`src/rtl/switch_arb.sv`:
```
// switch_arb: round-robin arbiter that lets four requesters toggle one shared
// switch, with a fixed hold-off window after every toggle.
module switch_arb #(
  parameter int unsigned HOLD = 4
) (
  input  logic       clk,
  input  logic       i_rst_n,
  input  logic       i_sclr,
  input  logic [3:0] i_req,
  output logic       o_sw,
  output logic       o_en,
  output logic [3:0] o_gnt,
  output logic       o_busy,
  output logic [3:0] o_pend
);

  typedef enum logic {
    S_IDLE = 1'b0,
    S_HOLD = 1'b1
  } state_t;

  state_t     state;
  state_t     state_nx;
  logic [3:0] req_d;
  logic [3:0] rise;
  logic [3:0] pend_nx;
  logic [3:0] clr;
  logic [3:0] gnt_nx;
  logic [3:0] cnt;
  logic [3:0] cnt_nx;
  logic [1:0] ptr;
  logic [1:0] ptr_nx;
  logic [1:0] pick;
  logic [1:0] idx;
  logic       found;
  logic       sw_nx;
  logic       en_nx;

  assign rise   = i_req & ~req_d;
  assign o_busy = (state == S_HOLD);

  // The edge history keeps running through a synchronous clear.
  always_ff @(posedge clk or negedge i_rst_n) begin
    if (!i_rst_n) begin
      req_d <= 4'b0000;
    end else begin
      req_d <= i_req;
    end
  end

  // Search starts just after the last winner; offset 4 wraps back to ptr itself.
  always_comb begin
    found = 1'b0;
    pick  = ptr;
    idx   = ptr;
    for (int i = 1; i <= 4; i++) begin
      idx = ptr + 2'(i);
      if (!found && o_pend[idx]) begin
        found = 1'b1;
        pick  = idx;
      end
    end
  end

  always_comb begin
    state_nx = state;
    cnt_nx   = cnt;
    ptr_nx   = ptr;
    sw_nx    = o_sw;
    en_nx    = 1'b0;
    gnt_nx   = 4'b0000;
    clr      = 4'b0000;
    case (state)
      S_IDLE: begin
        if (found) begin
          state_nx = S_HOLD;
          cnt_nx   = 4'(HOLD);
          ptr_nx   = pick;
          sw_nx    = ~o_sw;
          en_nx    = 1'b1;
          gnt_nx   = 4'(1) << pick;
          clr      = 4'(1) << pick;
        end
      end
      S_HOLD: begin
        cnt_nx = cnt - 4'd1;
        if (cnt == 4'd1) begin
          state_nx = S_IDLE;
        end
      end
      default: begin
        state_nx = S_IDLE;
      end
    endcase
    // A new rising edge beats the clear of the bit just granted.
    pend_nx = (o_pend & ~clr) | rise;
  end

  always_ff @(posedge clk or negedge i_rst_n) begin
    if (!i_rst_n) begin
      state  <= S_IDLE;
      cnt    <= 4'd0;
      ptr    <= 2'd3;
      o_sw   <= 1'b0;
      o_en   <= 1'b0;
      o_gnt  <= 4'b0000;
      o_pend <= 4'b0000;
    end else if (i_sclr) begin
      state  <= S_IDLE;
      cnt    <= 4'd0;
      ptr    <= 2'd3;
      o_sw   <= 1'b0;
      o_en   <= 1'b0;
      o_gnt  <= 4'b0000;
      o_pend <= 4'b0000;
    end else begin
      state  <= state_nx;
      cnt    <= cnt_nx;
      ptr    <= ptr_nx;
      o_sw   <= sw_nx;
      o_en   <= en_nx;
      o_gnt  <= gnt_nx;
      o_pend <= pend_nx;
    end
  end

endmodule
```
`config.mk`:
```
export PLATFORM = asap7
export DESIGN_NAME = switch_arb
export DESIGN_NICKNAME = d
export VERILOG_FILES = /design/src/rtl/switch_arb.sv
export SDC_FILE = /design/constraint.sdc
export NUM_CORES = 1
export LEC_CHECK = 0
export ABC_AREA = 1
export BUFFER_PORTS_ARGS = -buffer_cell BUFx2_ASAP7_75t_R
export CAP_MARGIN = 20
export CORE_MARGIN = 1.2
export CORE_UTILIZATION = 52
export CORNER = BC
export CTS_CLUSTER_DIAMETER = 40
export CTS_CLUSTER_SIZE = 12
export DETAILED_ROUTE_END_ITERATION = 10
export PLACE_DENSITY = 0.89
export SLEW_MARGIN = 10
export SYNTH_ARGS = -nofsm -noshare
export SYNTH_HDL_FRONTEND = slang
export SYNTH_SLANG_ARGS = --single-unit
```
`constraint.sdc`:
```
# times in ps, capacitances in fF
create_clock -name clk -period 197 [get_ports clk]
set_input_delay 9.85 -clock clk [delete_from_list [all_inputs] [get_ports clk]]
set_output_delay 9.85 -clock clk [all_outputs]
set_load 5 [all_outputs]
```
==> metrics.yaml, run 1 <==
die:
  die_w_um: 8.44
  io_pins: 18
  die-area_um2: 71.2
  die_h_um: 8.44
  num_rows: 21
  core-area_um2: 34.0
  start_util: 0.558
global_routing:
  grt_pass1_wl_um: 686
  grt_max_degree: 20
  grt-ovfl-total: 0
  grt_pass1_vias: 1465
  grt_usage: 0.0772
drt:
  detail_route.wl_per_cell_um: 1.53
  first_iter_violations: 32
  drtAntennaViolNets: 0
  drcViolationCount: 0
  drt-pass1-iter-count: 4
  wirelength_m2_um: 128
  top_layer: "M5"
  drt_wl_total_um: 405
  wl_m4_um: 34
  dr_total_vias: 1490
  viasPerCell: 5.62
  m3WireLength_um: 234
clock_tree:
  cts_sinks: 21
  numCtsBuffers: 3
  path_clk_slew_ps: 27
  root_buffer: "BUFx2"
  ctsHtreeMaxLevel: 1
  cts_tree: "built"
  clockBufferDepth: 2
  insertion_delay_ps: 35
placed_design:
  io_buffers: 17
  dp.cells: 235
  dp.final_hpwl_um: 292
  place_congestion: 0.497
  dpl_worst_slack_ps: -17.0
  place_area_um2: 23.8
worst_setup_path:
  slowest_stage: "DFFASRHQNx1"
  crit_type: "register to register"
  start_kind: "register"
  worst-path-buf-inv: 4
  cp.required_ps: 220
  max_stage_delay_ps: 46
  arrival_ps: 237
  path_common_cell: "INVx2"
  end_kind: "register"
  crit_chain: "BUFx6f -> INVx4 -> NOR2x2 -> NOR2x1 -> NAND2x2 -> INVx2 -> NAND2x1 -> AND2x4 -> OAI21x1 -> INVx2 -> AND3x2"
  path_max_fanout: 8
  crit_family: "simple AND/OR/NAND/NOR gates"
timing:
  fmax_mhz: 4680
  hold_viol_final: 0
  fin_ws_ps: -16.7
  worst_pin_slew_ps: 59.3
  period_needed_ps: 214
  maxSlewViolCount: 0
  fin_skew_ps: 2.82
  setup_viol: 13
  period_share: 1.08
  rsz0062_at_grt: "yes"
  relSlewSlack: 0.815
synthesis:
  synthAdderAreaFrac: 0
  async_flop_share: 1.00
  synth_ff_type: "DFFASRHQNx1"
  synth_seq_area_share: 0.420
  ys_ff_latch: 21
  synth_cells: 138
  synth_common_cells: "21 x DFFASRHQNx1, 21 x INVx1, 15 x NAND2x1, 13 x NOR2x1, 12 x OAI21x1"
  synth-xor-area-share: 0.0169
  synth_comb_area_leader: "simple AND/OR/NAND/NOR gates"
  synth_top_area_share: 0.420
  ys_warn_count: 1
  netlist_area_um2: 19.0
  yosys.area_share.simple: 0.264
  synth_compound_area_frac: 0.203
  ys_types: 29
  avgSynthCellArea_um2: 0.137
  synth_area_leaders: "DFFASRHQNx1 42%, OAI21x1 7.4%, NAND2x1 6.9%"
  synth_top_cell_by_area: "DFFASRHQNx1"
run:
  maxCapViolCount: 0
pwr:
  p_per_area_nw_per_um2: 41500
  ir_worst_vdd_mv: 11.0
  power.leakage_nw: 13.9
cells_and_area:
  syn_to_final_growth_pct: 40.0
  final_cells: 265
  n_antenna_cell: 0
  fillers: 143
  design_area_um2: 26.6
  drive_above_1_share: 0.448
  nets: 231
worst_hold_path:
  hp-class: "primary input to register"
status:
  violations: "negative setup slack"
  outcome: "complete, but fails checks"
worst register-to-register path, stage by stage (launching register included):
cell	delay [ps]
DFFASRHQNx1	46
BUFx6f	19
INVx4	9
NOR2x2	10
NOR2x1	14
NAND2x2	16
INVx2	11
NAND2x1	10
AND2x4	19
OAI21x1	18
INVx2	10
AND3x2	20
report_power, final:
part	internal (mW)	switching (mW)	total (mW)	leakage, nW
combinational	0.359	0.442	0.801	11.4
sequential	0.193	0.0309	0.224	2.33
clock	0.0272	0.0498	0.0771	0.174
per-stage QoR:
stage / power (mW) / utilization / setup TNS (ps) / hold slack (ps)
6_report: 1.10 / 0.782 / -151 / 8.99
5_1_grt: 1.14 / 0.782 / -248 / 8.31
4_1_cts: 1.06 / 0.766 / -128 / 7.32
3_5_place_dp: 0.939 / 0.701 / -143 / 12.1
3_3_place_gp: 0.922 / 0.701 / -89.2 / 12.1
2_1_floorplan: 0.766 / - / -148 / -15.9
sequential cells by signal, summed over array words and instances, names as in the netlist:
signal and flops:
cnt 4, o_busy 1, o_en 1, o_gnt 4, o_pend 4, o_sw 1
ptr 2, req_d 4
cell usage in the layout (no fill, tap or decap):
cell	n
AO221x1	1
AO32x1	1
BUFx6f	4
AND4x2	2
AND2x2	3
AOI22x1	1
INVx2	5
TIEHIx1	21
AND3x2	2
INVx3	1
OR4x1	1
AOI21x1	8
BUFx3	23
OAI21x1	12
AND3x1	2
OA21x2	4
AO21x1	8
NAND2x1	14
DFFASRHQNx1	21
BUFx2	40
NAND2x2	3
NAND3x1	2
BUFx4f	1
INVx4	2
AND2x4	1
INVx1	20
NOR2x2	6
AND4x1	1
XOR2x2	2
NOR2x1	10
NAND3x2	1
worst paths after layout:
kind                       slack (ps)     start         to  cells after the start
min in group asynchronous          12   i_rst_n     ptr[0]                      5
max in group asynchronous         156   i_rst_n   o_gnt[1]                      5
max reg2reg                       -17    ptr[0]   o_gnt[3]                     11
max                               -17    ptr[0]   o_gnt[3]                     11
min                                 9  i_req[2]   req_d[2]                      4
min reg2reg                        44  req_d[1]  o_pend[1]                      2
kinds of logic (layout without fill, tap and decap cells):
group                  count (synthesis)  in the layout
flip-flops                            21             21
buffers and inverters                 31             96
XOR/XNOR                               2              2
AND/OR/NAND/NOR                       48             48
AO/OA/AOI/OAI                         35             35
other                                  1             21
area by class of cell:
cell class,instances,area [um^2],share of cell area
multi-input cells,85,9.42,0.355
clock buffers,4,0.292,0.0110
repair buffers,64,5.34,0.201
well taps,42,1.22,0.0461
flip-flops and latches,21,7.96,0.300
inverters,28,1.41,0.0532
tie cells,21,0.919,0.0346
what timing repair did:
item,in CTS,in global routing
pin swaps,11,8
hold buffers,19,0
endpoints found under the hold margin,29,0
setup endpoints to repair,13,14
setup buffers,4,3
resized for setup,6,6
routing by layer:
metal | up-vias | track usage
M1 | 584 | -
M4 | 12 | 0.0203
M6 | 0 | 0
M7 | - | 0
M2 | 818 | 0.152
M3 | 76 | 0.183
M5 | 0 | 0.0162
Power figures use the tool's default switching activity.
==> inputs of run 2 (changes only) <==
--- a/config.mk
+++ b/config.mk
@@ -15,6 +15,8 @@
 export CTS_CLUSTER_SIZE = 12
 export DETAILED_ROUTE_END_ITERATION = 10
 export PLACE_DENSITY = 0.89
+export RECOVER_POWER = 50
+export SETUP_SLACK_MARGIN = 15.0
 export SLEW_MARGIN = 10
 export SYNTH_ARGS = -nofsm -noshare
 export SYNTH_HDL_FRONTEND = slang
==> run 2 against run 1 <==
The flow still finishes with violations (negative setup slack). Wire length decreased by 0.25%. Flip-flop and latch count unchanged. Highest routed layer unchanged. Count of clock-buffer cells in the layout did not move. Utilization unchanged. Critical path type unchanged. Critical endpoint unchanged. Clock power is essentially flat. Final cell count did not move. Total power about the same. First-iteration DRC count is the same. Die area unchanged. Largest power group unchanged. Global-route usage unchanged. Design area is the same.
==> metrics.yaml, run 2 (synthesized netlist as in run 1, its figures left out) <==
timing:
  maxSlewViolCount: 0  # unchanged
  fin_skew_ps: 2.89  # +0.0660 ps
  period_needed_ps: 214  # -0.0563 ps
  relSlewSlack: 0.815  # about the same
  worst_pin_slew_ps: 59.2  # -0.0378 ps
  rsz0062_at_grt: "yes"
  hold_viol_final: 0  # unchanged
  setup_viol: 13  # unchanged
  setup_tns_ps: -151  # +0.825 ps
  fin_ws_ps: -16.6  # +0.0563 ps
  period_share: 1.08  # about the same
  fmax_mhz: 4680  # about the same
die:
  num_rows: 21  # unchanged
  die-area_um2: 71.2  # unchanged
  die_w_um: 8.44  # unchanged
  core-area_um2: 34.0  # unchanged
  start_util: 0.558  # unchanged
  io_pins: 18  # unchanged
  die_h_um: 8.44  # unchanged
status:
  outcome: "complete, but fails checks"
  violations: "negative setup slack"
drt:
  drcViolationCount: 0  # unchanged
  first_iter_violations: 32  # unchanged
  drt_wl_total_um: 404  # -0.25%
  viasPerCell: 5.63  # +0.13%
  dr_total_vias: 1492  # +0.13%
  detail_route.wl_per_cell_um: 1.52  # -0.25%
  drt-pass1-iter-count: 4  # unchanged
  drtAntennaViolNets: 0  # unchanged
cells_and_area:
  design_area_um2: 26.6  # unchanged
  nets: 231  # unchanged
  syn_to_final_growth_pct: 40.0  # unchanged
  layout.cells.most_common_list: "40 x BUFx2, 23 x BUFx3, 21 x DFFASRHQNx1, 21 x TIEHIx1, 20 x INVx1"
  fin_util: 0.782  # unchanged
  final_common_cell: "BUFx2"
  n_antenna_cell: 0  # unchanged
  drive_above_1_share: 0.448  # unchanged
pwr:
  power.leakage_nw: 13.9  # unchanged
  p_int_mw: 0.579  # about the same
  share_comb_of_total_power: 0.727  # about the same
  power_frac_seq: 0.203  # about the same
  power.switching_mw: 0.523  # about the same
  p_clk_frac: 0.070  # about the same
  p_per_area_nw_per_um2: 41500  # about the same
  ir_worst_vdd_mv: 11.0  # about the same
  swShare: 0.474  # about the same
worst_setup_path:
  arrival_ps: 237  # about the same
  end_kind: "register"
  start_kind: "register"
  rrSetupSlack_ps: -17  # about the same
  path_max_fanout: 8  # unchanged
  r2r-end: "o_gnt[3]"
  ff2ff_path_depth: 11  # unchanged
  cp.required_ps: 220  # about the same
  crit_type: "register to register"
  timing.rr.start: "ptr[0]"
global_routing:
  grt_pass1_vias: 1465  # unchanged
  grt-ovfl-total: 0  # unchanged
  grt_max_degree: 20  # unchanged
  grt_pass1_wl_um: 686  # unchanged
  grt_usage: 0.0772  # unchanged
clock_tree:
  cts_sinks: 21  # unchanged
  path_clk_slew_ps: 27  # about the same
  ctsHtreeMaxLevel: 1  # unchanged
  insertion_delay_ps: 35  # about the same
  root_buffer: "BUFx2"
  clockBufferDepth: 2  # unchanged
  numCtsBuffers: 3  # unchanged
  cts_tree: "built"
placed_design:
  place_congestion: 0.497  # unchanged
  dpl_worst_slack_ps: -17.0  # unchanged
  dp.final_hpwl_um: 292  # unchanged
  place_area_um2: 23.8  # unchanged
  io_buffers: 17  # unchanged
worst_hold_path:
  hold_depth: 4  # unchanged
  min_to: "req_d[2]"
  hold_start: "i_req[2]"
  hp-class: "primary input to register"
run:
  maxCapViolCount: 0  # unchanged
## run 2: cell counts in the layout (fill, tap and decap cells not counted)
No cell type changed its count.
## run 2: metal layers
| metal | GRT usage | up-vias | wire (um) | part of all wire |
|---|---|---|---|---|
| M2 | 0.152 | 819 | 128 | 0.32 |
| M3 | 0.183 | 77 | 233 | 0.58 |
| M5 | 0.0162 | 0 | 8 | 0.020 |
| M7 | 0 | - | 0 | 0 |
| M1 | - | 584 | - | - |
| M4 | 0.0203 | 12 | 33 | 0.082 |
| M6 | 0 | 0 | 0 | 0 |
## run 2: power by group through the flow
stage | clock (mW) | sequential [mW] | combinational, mW
after floorplan | 0 | 0.223 | 0.543
after global placement | 0 | 0.226 | 0.696
after detailed placement | 0 | 0.227 | 0.712
after CTS | 0.0765 | 0.224 | 0.757
after global routing | 0.0811 | 0.226 | 0.831
final | 0.0769 | 0.224 | 0.801
## run 2: worst max-delay path, stage by stage (launching register included)
cell and delay (ps):
DFFASRHQNx1 46, BUFx6f 19, INVx4 9, NOR2x2 10, NOR2x1 13, NAND2x2 15
INVx2 10, NAND2x1 10, AND2x4 19, OAI21x1 18, INVx2 9, AND3x2 20
## run 2: worst max-delay path by stage
stage                       from       end  slack [ps]  cells past startpoint
after floorplan           ptr[0]  o_gnt[0]         -20                      8
after global placement    ptr[0]  o_gnt[0]         -13                     10
after detailed placement  ptr[0]  o_gnt[0]         -17                     11
after CTS                 ptr[0]  o_gnt[0]         -17                      9
after global routing      ptr[0]  o_gnt[3]         -24                     11
final                     ptr[0]  o_gnt[3]         -17                     11
## run 2: timing repair
item	4_1_cts	5_1_grt
setup endpoints to repair	17	17
gates resized for setup	6	6
pin swaps	11	8
hold endpoints to repair	29	0
setup buffers	4	3
cloned	0	0
hold buffers	19	0
## run 2: final cells by class
type / instances / area, um^2
Sequential cell: 21 / 7.96
Tap cell: 42 / 1.22
Timing Repair Buffer: 64 / 5.34
Multi-Input combinational cell: 85 / 9.42
Tie cell: 21 / 0.919
Inverter: 28 / 1.41
Clock buffer: 4 / 0.292
Fill cell: 143 / 7.42
## run 2: metrics by stage
step	total power, mW	hold WS [ps]	instances
final	1.10	9.29	265
after global routing	1.14	8.31	265
after CTS	1.06	7.32	262
after detailed placement	0.939	12.1	235
after global placement	0.922	12.1	235
after floorplan	0.766	-15.9	158
==> inputs of run 3 (changes only) <==
--- a/config.mk
+++ b/config.mk
@@ -9,12 +9,13 @@
 export BUFFER_PORTS_ARGS = -buffer_cell BUFx2_ASAP7_75t_R
 export CAP_MARGIN = 20
 export CORE_MARGIN = 1.2
-export CORE_UTILIZATION = 52
+export CORE_UTILIZATION = 41
 export CORNER = BC
 export CTS_CLUSTER_DIAMETER = 40
 export CTS_CLUSTER_SIZE = 12
 export DETAILED_ROUTE_END_ITERATION = 10
-export PLACE_DENSITY = 0.89
+export GPL_ROUTABILITY_DRIVEN = 0
+export PLACE_DENSITY = 0.76
 export RECOVER_POWER = 50
 export SETUP_SLACK_MARGIN = 15.0
 export SLEW_MARGIN = 10
==> run 3 against run 2 <==
The flow still finishes with violations (negative setup slack). Flip-flop and latch count did not move. Via count fell by 4.8%. Maximum frequency fell by 0.58%. Critical path depth fell by 1. Highest routed layer unchanged. First-iteration DRC count rose by 13%. Clock power rose by 37%. Sequential share of layout area did not move. Die area rose by 19%. Critical path type unchanged.
==> metrics.yaml, run 3 (synthesized netlist as in run 1, its figures left out) <==
clock_tree:
  cts_sinks: 21  # unchanged
  numCtsBuffers: 3  # unchanged
  clockBufferDepth: 2  # unchanged
  path_clk_slew_ps: 26  # about the same
  cts_tree: "built"
  insertion_delay_ps: 34  # about the same
  root_buffer: "BUFx2"
  ctsHtreeMaxLevel: 1  # unchanged
placed_design:
  dpl_worst_slack_ps: -18.4  # -1.38 ps
  dp.final_hpwl_um: 290  # -0.41%
  io_buffers: 17  # unchanged
cells_and_area:
  syn_to_final_growth_pct: 40.0  # unchanged
  n_antenna_cell: 0  # unchanged
  drive_above_1_share: 0.432  # -0.0160
  nets: 230  # -0.43%
  final_common_cell: "BUFx2"
  layout.cells.most_common_list: "39 x BUFx2, 23 x BUFx3, 21 x DFFASRHQNx1, 21 x TIEHIx1, 20 x INVx1"
  fin_util: 0.607  # -0.174
worst_setup_path:
  worst-path-buf-inv: 3  # -1
  crit_type: "register to register"
  path_max_fanout: 8  # unchanged
  arrival_ps: 237  # about the same
  crit_chain: "BUFx6f -> NOR2x1 -> NOR2x1 -> NAND2x2 -> INVx2 -> NAND2x1 -> AND2x4 -> OAI21x1 -> INVx2 -> AND3x2"
  slowest_stage: "DFFASRHQNx1"
  start_kind: "register"
  crit_family: "simple AND/OR/NAND/NOR gates"
  cp.required_ps: 220  # about the same
  max_stage_delay_ps: 46  # about the same
  end_kind: "register"
global_routing:
  grt-ovfl-total: 0  # unchanged
  grt_pass1_vias: 1406  # -4.0%
  grt_usage: 0.0562  # -0.0210
  grt_max_degree: 20  # unchanged
  grt_pass1_wl_um: 620  # -9.6%
timing:
  relSlewSlack: 0.816  # +0.00133
  fmax_mhz: 4650  # -0.58%
  worst_pin_slew_ps: 58.8  # -0.427 ps
  fin_ws_ps: -17.9  # -1.24 ps
  period_needed_ps: 215  # +1.24 ps
  period_share: 1.09  # +0.00627
  hold_viol_final: 0  # unchanged
  fin_skew_ps: 2.61  # -0.278 ps
  setup_viol: 12  # -1
  rsz0062_at_grt: "yes"
  maxSlewViolCount: 0  # unchanged
drt:
  detail_route.wl_per_cell_um: 1.33  # -13%
  viasPerCell: 5.26  # -6.5%
  drt_wl_total_um: 360  # -11%
  first_iter_violations: 36  # +13%
  drt-pass1-iter-count: 3  # -1
  drtAntennaViolNets: 0  # unchanged
  dr_total_vias: 1421  # -4.8%
  drcViolationCount: 0  # unchanged
worst_hold_path:
  hp-class: "primary input to register"
status:
  outcome: "complete, but fails checks"
  violations: "negative setup slack"
die:
  core-area_um2: 43.7  # +29%
  die_h_um: 9.20  # +9.0%
  start_util: 0.434  # -0.124
  die_w_um: 9.20  # +9.0%
  io_pins: 18  # unchanged
  die-area_um2: 84.7  # +19%
  num_rows: 24  # +14%
pwr:
  ir_worst_vdd_mv: 8.16  # -26%
  power.leakage_nw: 13.8  # -0.71%
  p_per_area_nw_per_um2: 41300  # -0.52%
run:
  maxCapViolCount: 0  # unchanged
==> run 3: cell count changes in the layout (fill, tap and decap cells not counted), sizes merged <==
cell	delta
BUF	-1
==> run 3: routing by layer <==
layer  wire [um]  GRT usage
M4            32     0.0161
M2           122      0.109
M7             0          0
M6             0          0
M5             8     0.0147
M3           196      0.129
==> run 3: through the flow <==
step / power (mW) / hold slack (ps) / std cells / instance area [um^2] / TNS (ps)
5_1_grt: 1.14 / 7.14 / 270 / 26.6 / -250
4_1_cts: 1.08 / 6.84 / 269 / 26.4 / -140
3_5_place_dp: 0.938 / 12.2 / 242 / 24.1 / -145
2_1_floorplan: 0.766 / -15.9 / 158 / 19.8 / -148
3_3_place_gp: 0.924 / 12.2 / 242 / 24.1 / -96.7
6_report: 1.10 / 8.11 / 270 / 26.6 / -149
==> run 3: report_power, final <==
group | switching, mW | leakage [nW] | internal, mW
combinational | 0.423 | 11.1 | 0.344
clock | 0.0498 | 0.359 | 0.0551
sequential | 0.0315 | 2.33 | 0.193
==> run 3: area by class of cell <==
type	count	area, um^2
Clock buffer	4	0.452
Tap cell	48	1.40
Tie cell	21	0.919
Inverter	28	1.40
Fill cell	214	17.2
Timing Repair Buffer	63	5.19
Multi-Input combinational cell	85	9.24
Sequential cell	21	7.96
==> run 3: tightest hold or removal path, cell delays in order <==
cell and delay, ps:
BUFx2 10, BUFx2 12, BUFx2 12, BUFx2 13
==> run 3: path summary, 6_finish.rpt <==
| kind | slack [ps] | endpoint | depth (start not counted) | start |
|---|---|---|---|---|
| worst min register to register | 41 | o_pend[2] | 2 | req_d[2] |
| worst min-delay path | 8 | req_d[2] | 4 | i_req[2] |
| worst max-delay path | -18 | o_gnt[3] | 10 | ptr[0] |
| max in group asynchronous | 157 | o_pend[3] | 5 | i_rst_n |
| worst max register to register | -18 | o_gnt[3] | 10 | ptr[0] |
| min in group asynchronous | 11 | ptr[0] | 5 | i_rst_n |
==> run 3: timing repair <==
action                                 CTS  global route
setup buffers                            4             1
pin swaps                                8             4
hold buffers                            19             0
endpoints found under the hold margin   29             0
setup endpoints to repair               17            17
resized for setup                        3             4
